### src/rtl/pc_sequencer.sv
// rtl/pc_sequencer.sv - program-counter sequencer for the instruction-memory address path
//
// Generates instruction fetch addresses in two modes:
//   - single-step: one advance per rising edge of i_step while IDLE
//   - free-run: one advance per clock while RUN
// Also supports absolute loads, signed relative branches, halt requests and
// an address limit.
//
// Limit behaviour is selected by the PC_HALT_ON_LIMIT_EN macro:
//   defined   : a limit event freezes the PC and enters HALT (o_wrap stays low)
//   undefined : a limit event wraps the PC to 0 and pulses o_wrap
//
// Parameters:
//   PC_CANT_BITS  address width N
//   SUM_DIR       increment per normal advance (unsigned, < 2^N)
//   PC_LIMIT      last valid address (<= 2^N-1)
//
// Ports:
//   i_clock       clock
//   i_reset       synchronous reset, active low
//   i_step        step request; each rising edge advances once while IDLE
//   i_run         level, requests free-run
//   i_halt        level, requests halt
//   i_load        absolute load strobe
//   i_load_addr   load target
//   i_branch      qualifies the current advance as a relative branch
//   i_offset      two's-complement branch offset
//   o_addr        current PC (registered)
//   o_state       00 IDLE, 01 RUN, 10 HALT
//   o_halted      high while in HALT
//   o_wrap        one-cycle pulse when o_addr first shows a wrapped value

module pc_sequencer #(
  parameter int PC_CANT_BITS = 11,
  parameter int SUM_DIR      = 1,
  parameter int PC_LIMIT     = (1 << PC_CANT_BITS) - 1
) (
  input  logic                    i_clock,
  input  logic                    i_reset,
  input  logic                    i_step,
  input  logic                    i_run,
  input  logic                    i_halt,
  input  logic                    i_load,
  input  logic [PC_CANT_BITS-1:0] i_load_addr,
  input  logic                    i_branch,
  input  logic [PC_CANT_BITS-1:0] i_offset,
  output logic [PC_CANT_BITS-1:0] o_addr,
  output logic [1:0]              o_state,
  output logic                    o_halted,
  output logic                    o_wrap
);

  typedef enum logic [1:0] {
    ST_IDLE = 2'b00,
    ST_RUN  = 2'b01,
    ST_HALT = 2'b10
  } state_t;

  // One extra bit so an increment past the top of the address space is
  // still seen as exceeding the limit instead of silently wrapping.
  localparam logic [PC_CANT_BITS:0] SUM_EXT   = (PC_CANT_BITS+1)'(SUM_DIR);
  localparam logic [PC_CANT_BITS:0] LIMIT_EXT = (PC_CANT_BITS+1)'(PC_LIMIT);

  state_t                  state_q;
  state_t                  state_d;
  logic [PC_CANT_BITS-1:0] pc_q;
  logic [PC_CANT_BITS-1:0] pc_d;
  logic                    wrap_q;
  logic                    wrap_d;
  logic                    step_d;

  logic                    step_edge;
  logic                    advance;
  logic [PC_CANT_BITS:0]   sum;
  logic [PC_CANT_BITS-1:0] target;
  logic [PC_CANT_BITS-1:0] next_pc;
  logic                    limit_hit;

  // step_d clears on reset, so a step held through reset still yields one edge.
  assign step_edge = i_step & ~step_d;

  assign sum    = {1'b0, pc_q} + SUM_EXT;
  assign target = pc_q + i_offset;

  // Candidate address for an advance and whether it crosses the limit.
  always_comb begin
    next_pc   = sum[PC_CANT_BITS-1:0];
    limit_hit = (sum > LIMIT_EXT);
    if (i_branch) begin
      next_pc   = target;
      limit_hit = ({1'b0, target} > LIMIT_EXT);
    end
  end

  always_ff @(posedge i_clock) begin
    if (!i_reset) begin
      state_q <= ST_IDLE;
      pc_q    <= '0;
      wrap_q  <= 1'b0;
      step_d  <= 1'b0;
    end else begin
      state_q <= state_d;
      pc_q    <= pc_d;
      wrap_q  <= wrap_d;
      step_d  <= i_step;
    end
  end

  // Priority per cycle: load, then halt, then advance. Advance is decided on
  // the current state, so the first RUN increment lands one cycle after the
  // IDLE->RUN transition.
  always_comb begin
    state_d = state_q;
    pc_d    = pc_q;
    wrap_d  = 1'b0;
    advance = 1'b0;

    case (state_q)
      ST_IDLE: begin
        if (i_load) begin
          pc_d = i_load_addr;
        end else if (i_halt) begin
          state_d = ST_HALT;
        end else begin
          advance = step_edge;
          if (i_run) begin
            state_d = ST_RUN;
          end
        end
      end

      ST_RUN: begin
        if (i_load) begin
          pc_d = i_load_addr;
        end else if (i_halt) begin
          state_d = ST_HALT;
        end else begin
          advance = 1'b1;
          if (!i_run) begin
            state_d = ST_IDLE;
          end
        end
      end

      ST_HALT: begin
        // Only a load releases HALT; step, run and branch are ignored here.
        if (i_load) begin
          pc_d    = i_load_addr;
          state_d = ST_IDLE;
        end
      end

      default: begin
        state_d = ST_IDLE;
      end
    endcase

    if (advance) begin
      if (!limit_hit) begin
        pc_d = next_pc;
      end else begin
`ifdef PC_HALT_ON_LIMIT_EN
        // Leave the PC on the last address reached and stop.
        state_d = ST_HALT;
`else
        pc_d   = '0;
        wrap_d = 1'b1;
`endif
      end
    end
  end

  assign o_addr   = pc_q;
  assign o_state  = state_q;
  assign o_halted = (state_q == ST_HALT);
  assign o_wrap   = wrap_q;

endmodule

### config.mk
export PLATFORM = asap7
export DESIGN_NAME = pc_sequencer
export DESIGN_NICKNAME = d
export VERILOG_FILES = /design/src/rtl/pc_sequencer.sv
export SDC_FILE = /design/constraint.sdc
export NUM_CORES = 1
export LEC_CHECK = 0
export BUFFER_PORTS_ARGS = -buffer_cell BUFx2_ASAP7_75t_R
export CORE_MARGIN = 2.5
export CORE_UTILIZATION = 50
export CORNER = TC
export DETAILED_ROUTE_END_ITERATION = 6
export PLACE_DENSITY_LB_ADDON = 0.08
export SLEW_MARGIN = 10
export SYNTH_ARGS = -nofsm -noshare
export SYNTH_HDL_FRONTEND = slang
export SYNTH_SLANG_ARGS = --single-unit
### constraint.sdc
# times in ps, capacitances in fF
create_clock -name i_clock -period 410 [get_ports i_clock]
set_input_delay 82 -clock i_clock [delete_from_list [all_inputs] [get_ports i_clock]]
set_output_delay 82 -clock i_clock [all_outputs]
set_load 1 [all_outputs]
; After elaboration in Yosys (flattened, before gate mapping)
; Cells that the tools add are included.
[word_totals]
register_bits = 15
output_inout_bits = 15
word_cells = 43
[classes]
addsub = 2
order_cmp = 1
n_eq_ne = 7
muxes = 20
bitwise = 2
reduce_logical = 7
[op_table]
columns = cell, count
row1 = 11-bit two-way mux, 5
row2 = 2-bit two-way mux, 7
row3 = 11-bit by 1-bit adder with 12-bit output (second input constant), 1
row4 = 12-bit by 11-bit > comparator with 1-bit output (second input constant), 1
row5 = 11-bit adder, 1
row6 = 1-bit two-way mux, 6
row7 = 2-bit != test (second input constant), 3
row8 = 3-bit != test (second input constant), 2
row9 = 2-bit one-hot mux with 3 select lines, 1
row10 = 5-bit AND reduction, 1
row11 = 2-bit AND reduction, 2
row12 = 2-bit nonzero test, 2
row13 = 3-bit OR reduction, 1
row14 = 2-bit by 1-bit == test with 1-bit output (second input constant), 1
row15 = 2-bit == test (second input constant), 1
row16 = 2-bit zero test, 1
row17 = 1-bit one-hot mux with 2 select lines, 1
row18 = 1-bit AND, 1
row19 = 1-bit NOT, 1

; Logic depth before layout (Yosys ltp)
; Gate-level depths: netlist of run 1.
[logic_depth]
ltp_word = 7
mapped_depth = 10
depth_no_buf = 10

; Worst setup path after synthesis of run 1
; No wires, ideal clock.
[synth_path]
path_kind = register -> register
from = register pc_q[0], in the netlist o_addr[0]
to = register pc_q[8], in the netlist o_addr[8]
setup_time_ps = 17.4
t_arrival_ps = 339.3
t_required_ps = 392.6
slack_ps = 53.2
stages_incl_launch_ff = 11
path_buffers = 0
cell_sequence = DFFHQNx1 INVx1 AND2x2 FAx1 INVx1 OA211x2 OA31x2 OR4x1 OA211x2 XNOR2x1 OA21x2
[synth_between]
elab_chain_len = 5
[synth_rtl]
columns = item, line_no
row1 = start: declaration, 66  ; logic [PC_CANT_BITS-1:0] pc_q;
row2 = start signal: assignment, 103  ; pc_q <= pc_d;
row3 = 11-bit by 1-bit adder with 12-bit output, 82  ; assign sum = {1'b0, pc_q} + SUM_EXT;
row4 = 12-bit by 11-bit > comparator with 1-bit output, 88  ; limit_hit = (sum > LIMIT_EXT);
row5 = 1-bit two-way mux, 89  ; if (i_branch) begin
row6 = 11-bit two-way mux (*), 159  ; if (!limit_hit) begin
row7 = 11-bit two-way mux (*), 158  ; if (advance) begin
; Every way passes the cells marked *; elsewhere a longest branch is shown, timed or not.
; A chain may end at the register's enable or synchronous reset.

; Worst setup path in the final report of run 1
[layout_path]
from = register pc_q[1], in the netlist o_addr[1]
to = register pc_q[8], in the netlist o_addr[8]
; Same word-level chain as after synthesis.

==> summary.txt, run 1 <==
Worst setup path
  – Critical path capture point type: flip-flop
  – Top delay family on crit path: compound AO/OA/AOI/OAI gates
  – Max FO, Critical Path: 5
  – Crit start category: flip-flop
  – CP Cell Sequence: INVx1 > FAx1 > INVx1 > OA211x2 > OA31x2 > OR4x1 > OA211x2 > XNOR2x1 > OA21x2
  – Reg2reg start: o_addr[1]
  – Slowest cell delay on critical path: 71 ps
  – Slowest cell on crit path: DFFHQNx1
  – Worst setup path start: o_addr[1]
  – Crit Path Class: flip-flop to flip-flop
  – Worst EP required: 445 ps
  – Crit path DAT: 394 ps
  – Bufs and invs on worst path: 2

Flow run
  – Max_cap viols: 0

Clocking
  – Num Clock Sinks: 15
  – Post-CTS Setup Inserts: 0
  – Root Buffer: BUFx2
  – Post_cts resized: 0
  – Clock transition at path regs: 30 ps
  – Worst-case clock buffer depth: 2
  – CTS tree: built
  – Total CTS buffers: 3
  – Hold Buf Count CTS: 0
  – Clock Latency Late Sink: 45 ps
  – H-tree levels: 1

GRT
  – Gr ovfl total: 0
  – Largest net degree at the start of global routing: 18
  – First-pass GRT wire length: 931 um
  – Vias in the first global route: around 1,900
  – GRT Resource Usage Total: 4.90%

Die
  – Initial Utilization: 52.5%
  – Die width: 12.0 um
  – Die ar.: 144 um^2
  – Core area: approximately 47 um^2
  – Rows: 25
  – I/O pins: 44
  – Die height: 12.0 um

Layout
  – Area taken by multi-input logic gates: 17.9 um^2
  – Area grow syn2layout: 17.8%
  – Share of layout cells above drive strength 1: 52.0%
  – Antenna Cells: 0
  – Seq. cell area: 4.37 um^2
  – FILL cells: 281
  – Finished Cell Area: 28.8 um^2
  – Final nets: 275

Drt
  – Via count: 2,011
  – Iteration-0 DRC Markers: 46
  – M3 wire length: 266 um
  – M2 WL: 234 um
  – Routed wl M4: 55 um
  – Drt total wl: between 500 and 600 um
  – Uppermost layer routed: M5
  – DR pass1 iterations: 2
  – # DRC: 0
  – Number of nets with antenna violations after routing: 0
  – Via-to-Cell Ratio: 6.84
  – Wire per inst: 2.01 um

Logic synthesis
  – Mapped cell area: 24.5 um^2
  – Yosys reg bits: 15
  – Cell variety after synth: 38
  – Sequential area share after synthesis: between 10% and 20%
  – Synth warnings: 1
  – Post-Syn Instances: 203
  – Synthesized Nets: between 200 and 250
  – Mean Syn Cell Area: 0.121 um^2

STA
  – RSZ-0062 raised after global routing: no
  – Min Tclk post-route: 359 ps
  – Final worst slack: 51.4 ps
  – Slew HR: 74.3%
  – Worst slew pin tran: 82.4 ps
  – Final hold viol count: 0
  – Pins Over Slew Limit: 0
  – Min Hold Slack: 55.4 ps
  – Fmax: 2790 MHz
  – Setup TNS Final: 0 ps
  – Endpoints failing setup: 0
  – Fin crit share: 87.5%
  – Clock skew: 3.19 ps

Placement
  – Port Buf Inserts: 43
  – DP HPWL: approximately 480 um
  – Routability Congestion: 0.517
  – Area after DPL: approximately 28 um^2
  – Post-Place Worst Slack: 35.4 ps

Run status
  – Status: completed

Hold path
  – Hold WC Path Type: input port to flip-flop
  – Worst hold start: i_step

Power and ir drop
  – LEAKAGE: about 23 nW
  – Maximum vdd ir drop: roughly 1.1 mV
  – Pwr dens: 5010 nW/um^2
==> worst paths after layout <==
check        slack (ps)    endpoint  cells past startpoint
min reg2reg          70  o_state[0]                      1
min                  55      step_d                      2
max                  51   o_addr[8]                      9
max reg2reg          51   o_addr[8]                      9
==> flip-flops by register name, indices dropped and copies added (netlist names) <==
signal and count:
o_addr 11, o_state 2, step_d 1, o_wrap 1
==> cell type report <==
type	instances	area share [%]
clock buffer	4	1.47
multi-input combinational	152	62.2
tap	50	5.06
sequential	15	15.2
timing repair buffer	46	11.8
inverter	27	4.35
==> kinds of logic after synthesis <==
| family | Yosys count | synth area share, % |
|---|---|---|
| AND/OR/NAND/NOR | 65 | 26.0 |
| AO/OA/AOI/OAI | 66 | 33.5 |
| adder cells (fa/ha/maj) | 4 | 2.44 |
| buffers and inverters | 36 | 8.87 |
| flip-flops | 15 | 17.9 |
| XOR/XNOR | 17 | 11.3 |
==> report_power, final <==
| part | switching, mW | leakage, nW | internal, mW | total (mW) |
|---|---|---|---|---|
| sequential | 0.00462 | 3.38 | 0.0463 | 0.0509 |
| combinational | 0.0282 | 19.5 | 0.0316 | 0.0598 |
| clock | 0.0159 | 0.512 | 0.0177 | 0.0336 |
==> cell usage after synthesis <==
| cell type | count | area share [%] |
|---|---|---|
| AOI221x1 | 2 | 1.7 |
| NOR2x1 | 8 | 2.9 |
| BUFx2 | 5 | 1.5 |
| XNOR2x2 | 10 | 6.6 |
| DFFHQNx1 | 15 | 18 |
| OR2x2 | 8 | 2.9 |
| AO211x2 | 2 | 1.9 |
| OR5x1 | 1 | 0.48 |
| NOR2x2 | 1 | 0.60 |
| OA31x2 | 4 | 3.6 |
| AOI211x1 | 2 | 1.4 |
| BUFx6f | 3 | 1.8 |
| NOR3x1 | 6 | 3.9 |
| FAx1 | 1 | 0.83 |
| INVx1 | 23 | 4.1 |
| AO32x1 | 4 | 1.9 |
| XOR2x2 | 5 | 3.3 |
| AO22x1 | 6 | 3.2 |
| AO21x1 | 16 | 5.7 |
| XNOR2x1 | 2 | 1.4 |
| OR4x1 | 1 | 0.42 |
| INVx3 | 1 | 0.30 |
| AOI21x1 | 2 | 0.95 |
| OA21x2 | 11 | 4.6 |
| BUFx4f | 1 | 0.48 |
| MAJx2 | 3 | 1.6 |
| AND4x1 | 2 | 0.83 |
| AND4x2 | 1 | 0.48 |
| NAND2x1 | 11 | 3.9 |
| OA211x2 | 11 | 5.2 |
| OR4x2 | 3 | 1.4 |
| AO222x2 | 1 | 0.71 |
| AND3x1 | 5 | 1.8 |
| OAI21x1 | 3 | 1.4 |
| OR3x1 | 5 | 1.8 |
| AO221x1 | 2 | 1.2 |
| INVx2 | 3 | 0.71 |
| AND2x2 | 13 | 4.6 |
==> layer usage <==
layer,vias to the layer above,GRT usage [%]
M7,-,0
M6,0,0
M5,0,1.74
M4,28,2.35
M3,110,9.29
M2,1078,10.4
M1,795,-
==> layout by cell type, fill, tap and decap left out, drive strengths merged <==
| master | n |
|---|---|
| AND2 | 13 |
| AND3 | 5 |
| AND4 | 3 |
| AO21 | 16 |
| AO211 | 2 |
| AO22 | 6 |
| AO221 | 2 |
| AO222 | 1 |
| AO32 | 4 |
| AOI21 | 2 |
| AOI211 | 2 |
| AOI221 | 2 |
| BUF | 50 |
| DFFHQN | 15 |
| FA | 1 |
| INV | 27 |
| MAJ | 3 |
| NAND2 | 11 |
| NOR2 | 9 |
| NOR3 | 6 |
| OA21 | 11 |
| OA211 | 11 |
| OA31 | 4 |
| OAI21 | 3 |
| OR2 | 8 |
| OR3 | 5 |
| OR4 | 4 |
| OR5 | 1 |
| XNOR2 | 12 |
| XOR2 | 5 |
==> per-stage QoR <==
stage / total power [mW] / utilization (%) / instances
finish: 0.144 / 61.8 / 294
detailed placement: 0.113 / 60.9 / 290
floorplan: 0.100 / - / 203
global route: 0.150 / 61.8 / 294
CTS: 0.145 / 61.8 / 294
global placement: 0.112 / 60.9 / 290
(Power assumes the default switching activity.)
==> inputs of run 2 (changes only) <==
RECOVER_POWER = 50   (was not set)
==> run 2 against run 1 <==
Die area is the same. Critical path depth stayed put. Non-clock buffer count unchanged. Worst setup slack is the same. Largest power group unchanged. Highest routed layer unchanged.
==> summary.txt, run 2 (synthesis results as in run 1) <==
Placement
  – Routability Congestion: 0.517
  – DP HPWL: 479 um
  – Port Buf Inserts: 43

GRT
  – Gr ovfl total: 0
  – GRT Resource Usage Total: under 10%
  – Vias in the first global route: 1,885
  – First-pass GRT wire length: 931 um
  – Largest net degree at the start of global routing: 18

Drt
  – Routed wl M4: 55 um
  – DR pass1 iterations: 2
  – Iteration-0 DRC Markers: 46
  – Wire per inst: 2.01 um
  – # DRC: 0
  – M3 wire length: 266 um
  – Drt total wl: a little under 600 um
  – Via count: 2,011
  – Number of nets with antenna violations after routing: 0
  – Uppermost layer routed: M5
  – M2 WL: 234 um
  – Via-to-Cell Ratio: 6.84

Layout
  – Share of layout cells above drive strength 1: 50.4%
  – Most common cell after layout, fill and taps aside: BUFx2
  – Most frequent cells in the layout: 46 x BUFx2, 27 x INVx1, 16 x AO21x1, 15 x DFFHQNx1, 13 x AND2x2
  – Antenna Cells: 0
  – Final nets: 275
  – Area grow syn2layout: 17.5%
  – Area taken by multi-input logic gates: 17.9 um^2
  – Largest register FFs: 11
  – Seq. cell area: 4.37 um^2
  – FILL cells: 285

Die
  – Die height: 12.0 um
  – Core area: 46.7 um^2
  – Initial Utilization: ~52%
  – Die ar.: around 140 um^2
  – Die width: 12.0 um
  – I/O pins: 44
  – Rows: 25

Clocking
  – Total CTS buffers: 3
  – Num Clock Sinks: 15
  – CTS tree: built
  – Root Buffer: BUFx2
  – Worst-case clock buffer depth: 2
  – H-tree levels: 1
  – Hold Buf Count CTS: 0
  – Post_cts resized: 0
  – Post-CTS Setup Inserts: 0
  – Clock Latency Late Sink: 45 ps
  – Clock transition at path regs: 30 ps

STA
  – Worst slew pin tran: roughly 82 ps
  – Endpoints failing setup: 0
  – Clock skew: approximately 3.2 ps
  – RSZ-0062 raised after global routing: no
  – Pins Over Slew Limit: 0
  – Setup TNS Final: 0 ps
  – Fmax: 2790 MHz
  – Fin crit share: 87.5%
  – Final hold viol count: 0
  – Min Tclk post-route: 359 ps
  – Slew HR: roughly 74%

Hold path
  – Worst hold start: i_step
  – Hold Path Sink: step_d
  – Hold WC Path Type: input port to flip-flop
  – Hold depth: 2

Worst setup path
  – Slowest cell on crit path: DFFHQNx1
  – R2R cell count: 9
  – Worst EP required: approximately 450 ps
  – Worst R2R End: o_addr[8]
  – R2R Setup Slk: roughly 51 ps
  – Max FO, Critical Path: 5
  – Slowest cell delay on critical path: 71 ps
  – Critical path capture point type: flip-flop
  – CP Cell Sequence: INVx1 > FAx1 > INVx1 > OA211x2 > OA31x2 > OR4x1 > OA211x2 > XNOR2x1 > OA21x2
  – Reg2reg start: o_addr[1]
  – Crit start category: flip-flop
  – Crit Path Class: flip-flop to flip-flop
  – Crit path DAT: 394 ps

Power and ir drop
  – Maximum vdd ir drop: 1.07 mV
  – Power, Total: 144 uW
  – Pwr dens: 5010 nW/um^2
  – LEAKAGE: 23.2 nW

Run status
  – Status: completed

Flow run
  – Max_cap viols: 0
==> run 2: worst max-delay path: cells and delay by family, from the launching register on <==
kind,cells,cell delay (ps)
AND/OR/NAND/NOR,1,37
adder cells (fa/ha/maj),1,49
XOR/XNOR,1,13
buffers and inverters,2,45
flip-flops,1,71
AO/OA/AOI/OAI,4,134
==> run 2: stage by stage <==
step	hold WS [ps]	utilization [%]	setup WS (ps)	std cells	instance area, um^2
5_1_grt	53.7	61.7	35.5	294	28.8
3_3_place_gp	70.3	60.9	38.1	290	28.4
4_1_cts	54.5	61.8	51.6	294	28.8
2_1_floorplan	65.7	-	53.2	203	24.5
6_report	55.4	61.7	51.4	294	28.8
3_5_place_dp	69.0	60.9	35.4	290	28.4
==> run 2: layout make-up <==
class                      count  share of cell area, %
inverter                      27                   4.11
sequential                    15                   15.2
multi-input combinational    152                   62.3
timing repair buffer          46                   11.8
tap                           50                   5.07
clock buffer                   4                   1.47
==> run 2: worst max-delay path by stage <==
stage	to	from	slack (ps)	depth (start not counted)
after floorplan	o_addr[8]	o_addr[0]	53	10
after global placement	o_addr[8]	i_offset[0]	38	10
after detailed placement	o_addr[8]	i_offset[0]	35	10
after CTS	o_addr[8]	o_addr[1]	52	9
after global routing	o_addr[8]	o_addr[1]	35	9
final	o_addr[8]	o_addr[1]	51	9
==> run 2: power breakdown <==
group	internal, mW	total [mW]	leakage (nW)	switching (mW)
Combinational	0.0315	0.0597	19.3	0.0282
Clock	0.0177	0.0336	0.512	0.0159
Sequential	0.0463	0.0507	3.38	0.00437
==> run 2: per-layer routing <==
layer / global-route usage, % / up-vias
M7: 0 / -
M6: 0 / 0
M5: 1.74 / 0
M4: 2.35 / 28
M3: 9.29 / 110
M2: 10.4 / 1078
M1: - / 795
==> inputs of run 3 (changes only) <==
PLACE_DENSITY = 0.76   (was not set)
PLACE_DENSITY_LB_ADDON = not set   (was 0.08)
==> run 3 against run 2 <==
Clock power hardly changed. Non-clock buffer count stayed put. Final cell count is the same. Highest routed layer unchanged.
==> summary.txt, run 3 (synthesis results as in run 1) <==
Clocking
  – Post_cts resized: 0
  – CTS tree: built
  – Hold Buf Count CTS: 0
  – Worst-case clock buffer depth: 2
  – Total CTS buffers: 3
  – Clock transition at path regs: approximately 30 ps
  – Num Clock Sinks: 15
  – H-tree levels: 1
  – Root Buffer: BUFx2
  – Clock Latency Late Sink: 46 ps
  – Post-CTS Setup Inserts: 0

GRT
  – M4 Use GR: 1.92%
  – GRT Resource Usage Total: 4.70%
  – Vias in the first global route: 1,805
  – Gr ovfl total: 0
  – M3 usage: 8.71%
  – First-pass GRT wire length: between 800 and 900 um
  – M2 usage: 9.78%
  – Largest net degree at the start of global routing: 18
  – Busiest grt layer: M2

Drt
  – # DRC: 0
  – Via-to-Cell Ratio: 6.68
  – Number of nets with antenna violations after routing: 0
  – Iteration-0 DRC Markers: 54
  – DR pass1 iterations: 3
  – M2 WL: 216 um
  – Via count: between 1,500 and 2,000
  – Wire per inst: between 1.5 and 2 um
  – Routed wl M4: 58 um
  – Drt total wl: 573 um
  – M3 wire length: around 260 um

Die
  – Die width: 12.0 um
  – I/O pins: 44
  – Rows: 25
  – Core area: roughly 47 um^2
  – Die ar.: 144 um^2
  – Die height: 12.0 um
  – Initial Utilization: 52.5%

Worst setup path
  – R2R Setup Slk: 51 ps
  – Reg2reg start: o_addr[1]
  – Crit Path Class: flip-flop to flip-flop
  – Slowest cell delay on critical path: 71 ps
  – Worst EP required: 446 ps
  – CP Cell Sequence: INVx1 > FAx1 > INVx1 > OA211x2 > OA31x2 > OR4x1 > OA211x2 > XNOR2x1 > OA21x2
  – Crit start category: flip-flop
  – Max FO, Critical Path: 5
  – Worst R2R End: o_addr[8]
  – Crit path DAT: 394 ps
  – Slowest cell on crit path: DFFHQNx1
  – R2R cell count: 9
  – Critical path capture point type: flip-flop

STA
  – Fmax: 2790 MHz
  – Min Tclk post-route: 359 ps
  – Clock skew: around 3.9 ps
  – Pins Over Slew Limit: 0
  – Final hold viol count: 0
  – Slew HR: 73.8%
  – Fin crit share: 87.4%
  – Endpoints failing setup: 0
  – Worst slew pin tran: 83.9 ps
  – RSZ-0062 raised after global routing: no
  – Setup TNS Final: 0 ps

Hold path
  – Worst hold start: i_step
  – Hold Path Sink: step_d
  – Hold WC Path Type: input port to flip-flop
  – Hold depth: 2

Layout
  – Most common cell after layout, fill and taps aside: BUFx2
  – Area grow syn2layout: 17.5%
  – Fin cells: 294
  – Final nets: 275
  – Largest register FFs: 11
  – Finished Cell Area: between 20 and 30 um^2
  – Most frequent cells in the layout: 46 x BUFx2, 27 x INVx1, 16 x AO21x1, 15 x DFFHQNx1, 13 x AND2x2
  – FILL cells: 274
  – Share of layout cells above drive strength 1: 50.4%
  – Antenna Cells: 0

Placement
  – Placed cells: between 200 and 300
  – Area after DPL: 28.4 um^2
  – Routability Congestion: 0.518
  – DP HPWL: 467 um
  – Port Buf Inserts: 43

Power and ir drop
  – Pwr dens: 5000 nW/um^2
  – Maximum vdd ir drop: 1.32 mV
  – LEAKAGE: 23.2 nW

Flow run
  – Max_cap viols: 0

Run status
  – Status: completed
==> run 3: cell counts in the layout (fill, tap and decap cells not counted) <==
Identical to the previous run, type by type.
==> run 3: layout make-up <==
cell class	instances	area, um^2	area share (%)
multi-input cells	152	17.9	62.3
flip-flops and latches	15	4.37	15.2
repair buffers	46	3.40	11.8
well taps	50	1.46	5.07
inverters	27	1.18	4.11
clock buffers	4	0.423	1.47
==> run 3: report_power, final <==
group | leakage, nW | internal, mW | switching [mW]
logic | 19.3 | 0.0315 | 0.0278
clock network | 0.512 | 0.0177 | 0.0161
registers | 3.38 | 0.0463 | 0.00440
==> run 3: metrics by stage <==
stage / power (mW) / worst slack (ps) / hold slack [ps] / util (%)
floorplan: 0.100 / 53.2 / 65.7 / -
global placement: 0.112 / 39.1 / 70.3 / 60.9
detailed placement: 0.112 / 37.4 / 71.0 / 60.9
CTS: 0.145 / 51.1 / 53.9 / 61.8
global route: 0.149 / 36.3 / 51.8 / 61.7
finish: 0.144 / 51.5 / 55.4 / 61.7
==> run 3: worst max path at each step <==
stage / startpoint / end / slack (ps) / depth (start not counted)
2_1_floorplan: o_addr[0] / o_addr[8] / 53 / 10
3_3_place_gp: i_offset[0] / o_addr[8] / 39 / 10
3_5_place_dp: i_offset[0] / o_addr[8] / 37 / 10
4_1_cts: o_addr[1] / o_addr[8] / 51 / 9
5_1_grt: o_addr[1] / o_addr[8] / 36 / 9
6_report: o_addr[1] / o_addr[8] / 51 / 9
==> run 3: routing by layer <==
layer | vias to the layer above | part of all wire, %
M3 | 96 | 45
M2 | 1043 | 38
M1 | 795 | -
M4 | 31 | 10
M6 | 0 | 0
M5 | 0 | 7.0
M7 | - | 0
==> run 3: worst max-delay path, delay by kind of cell, from the launching register on <==
kind | cells | cell delay [ps]
compound gates | 4 | 134
xor+xnor | 1 | 13
fa+ha+maj | 1 | 48
buf+inv | 2 | 46
flops | 1 | 71
simple gates | 1 | 37
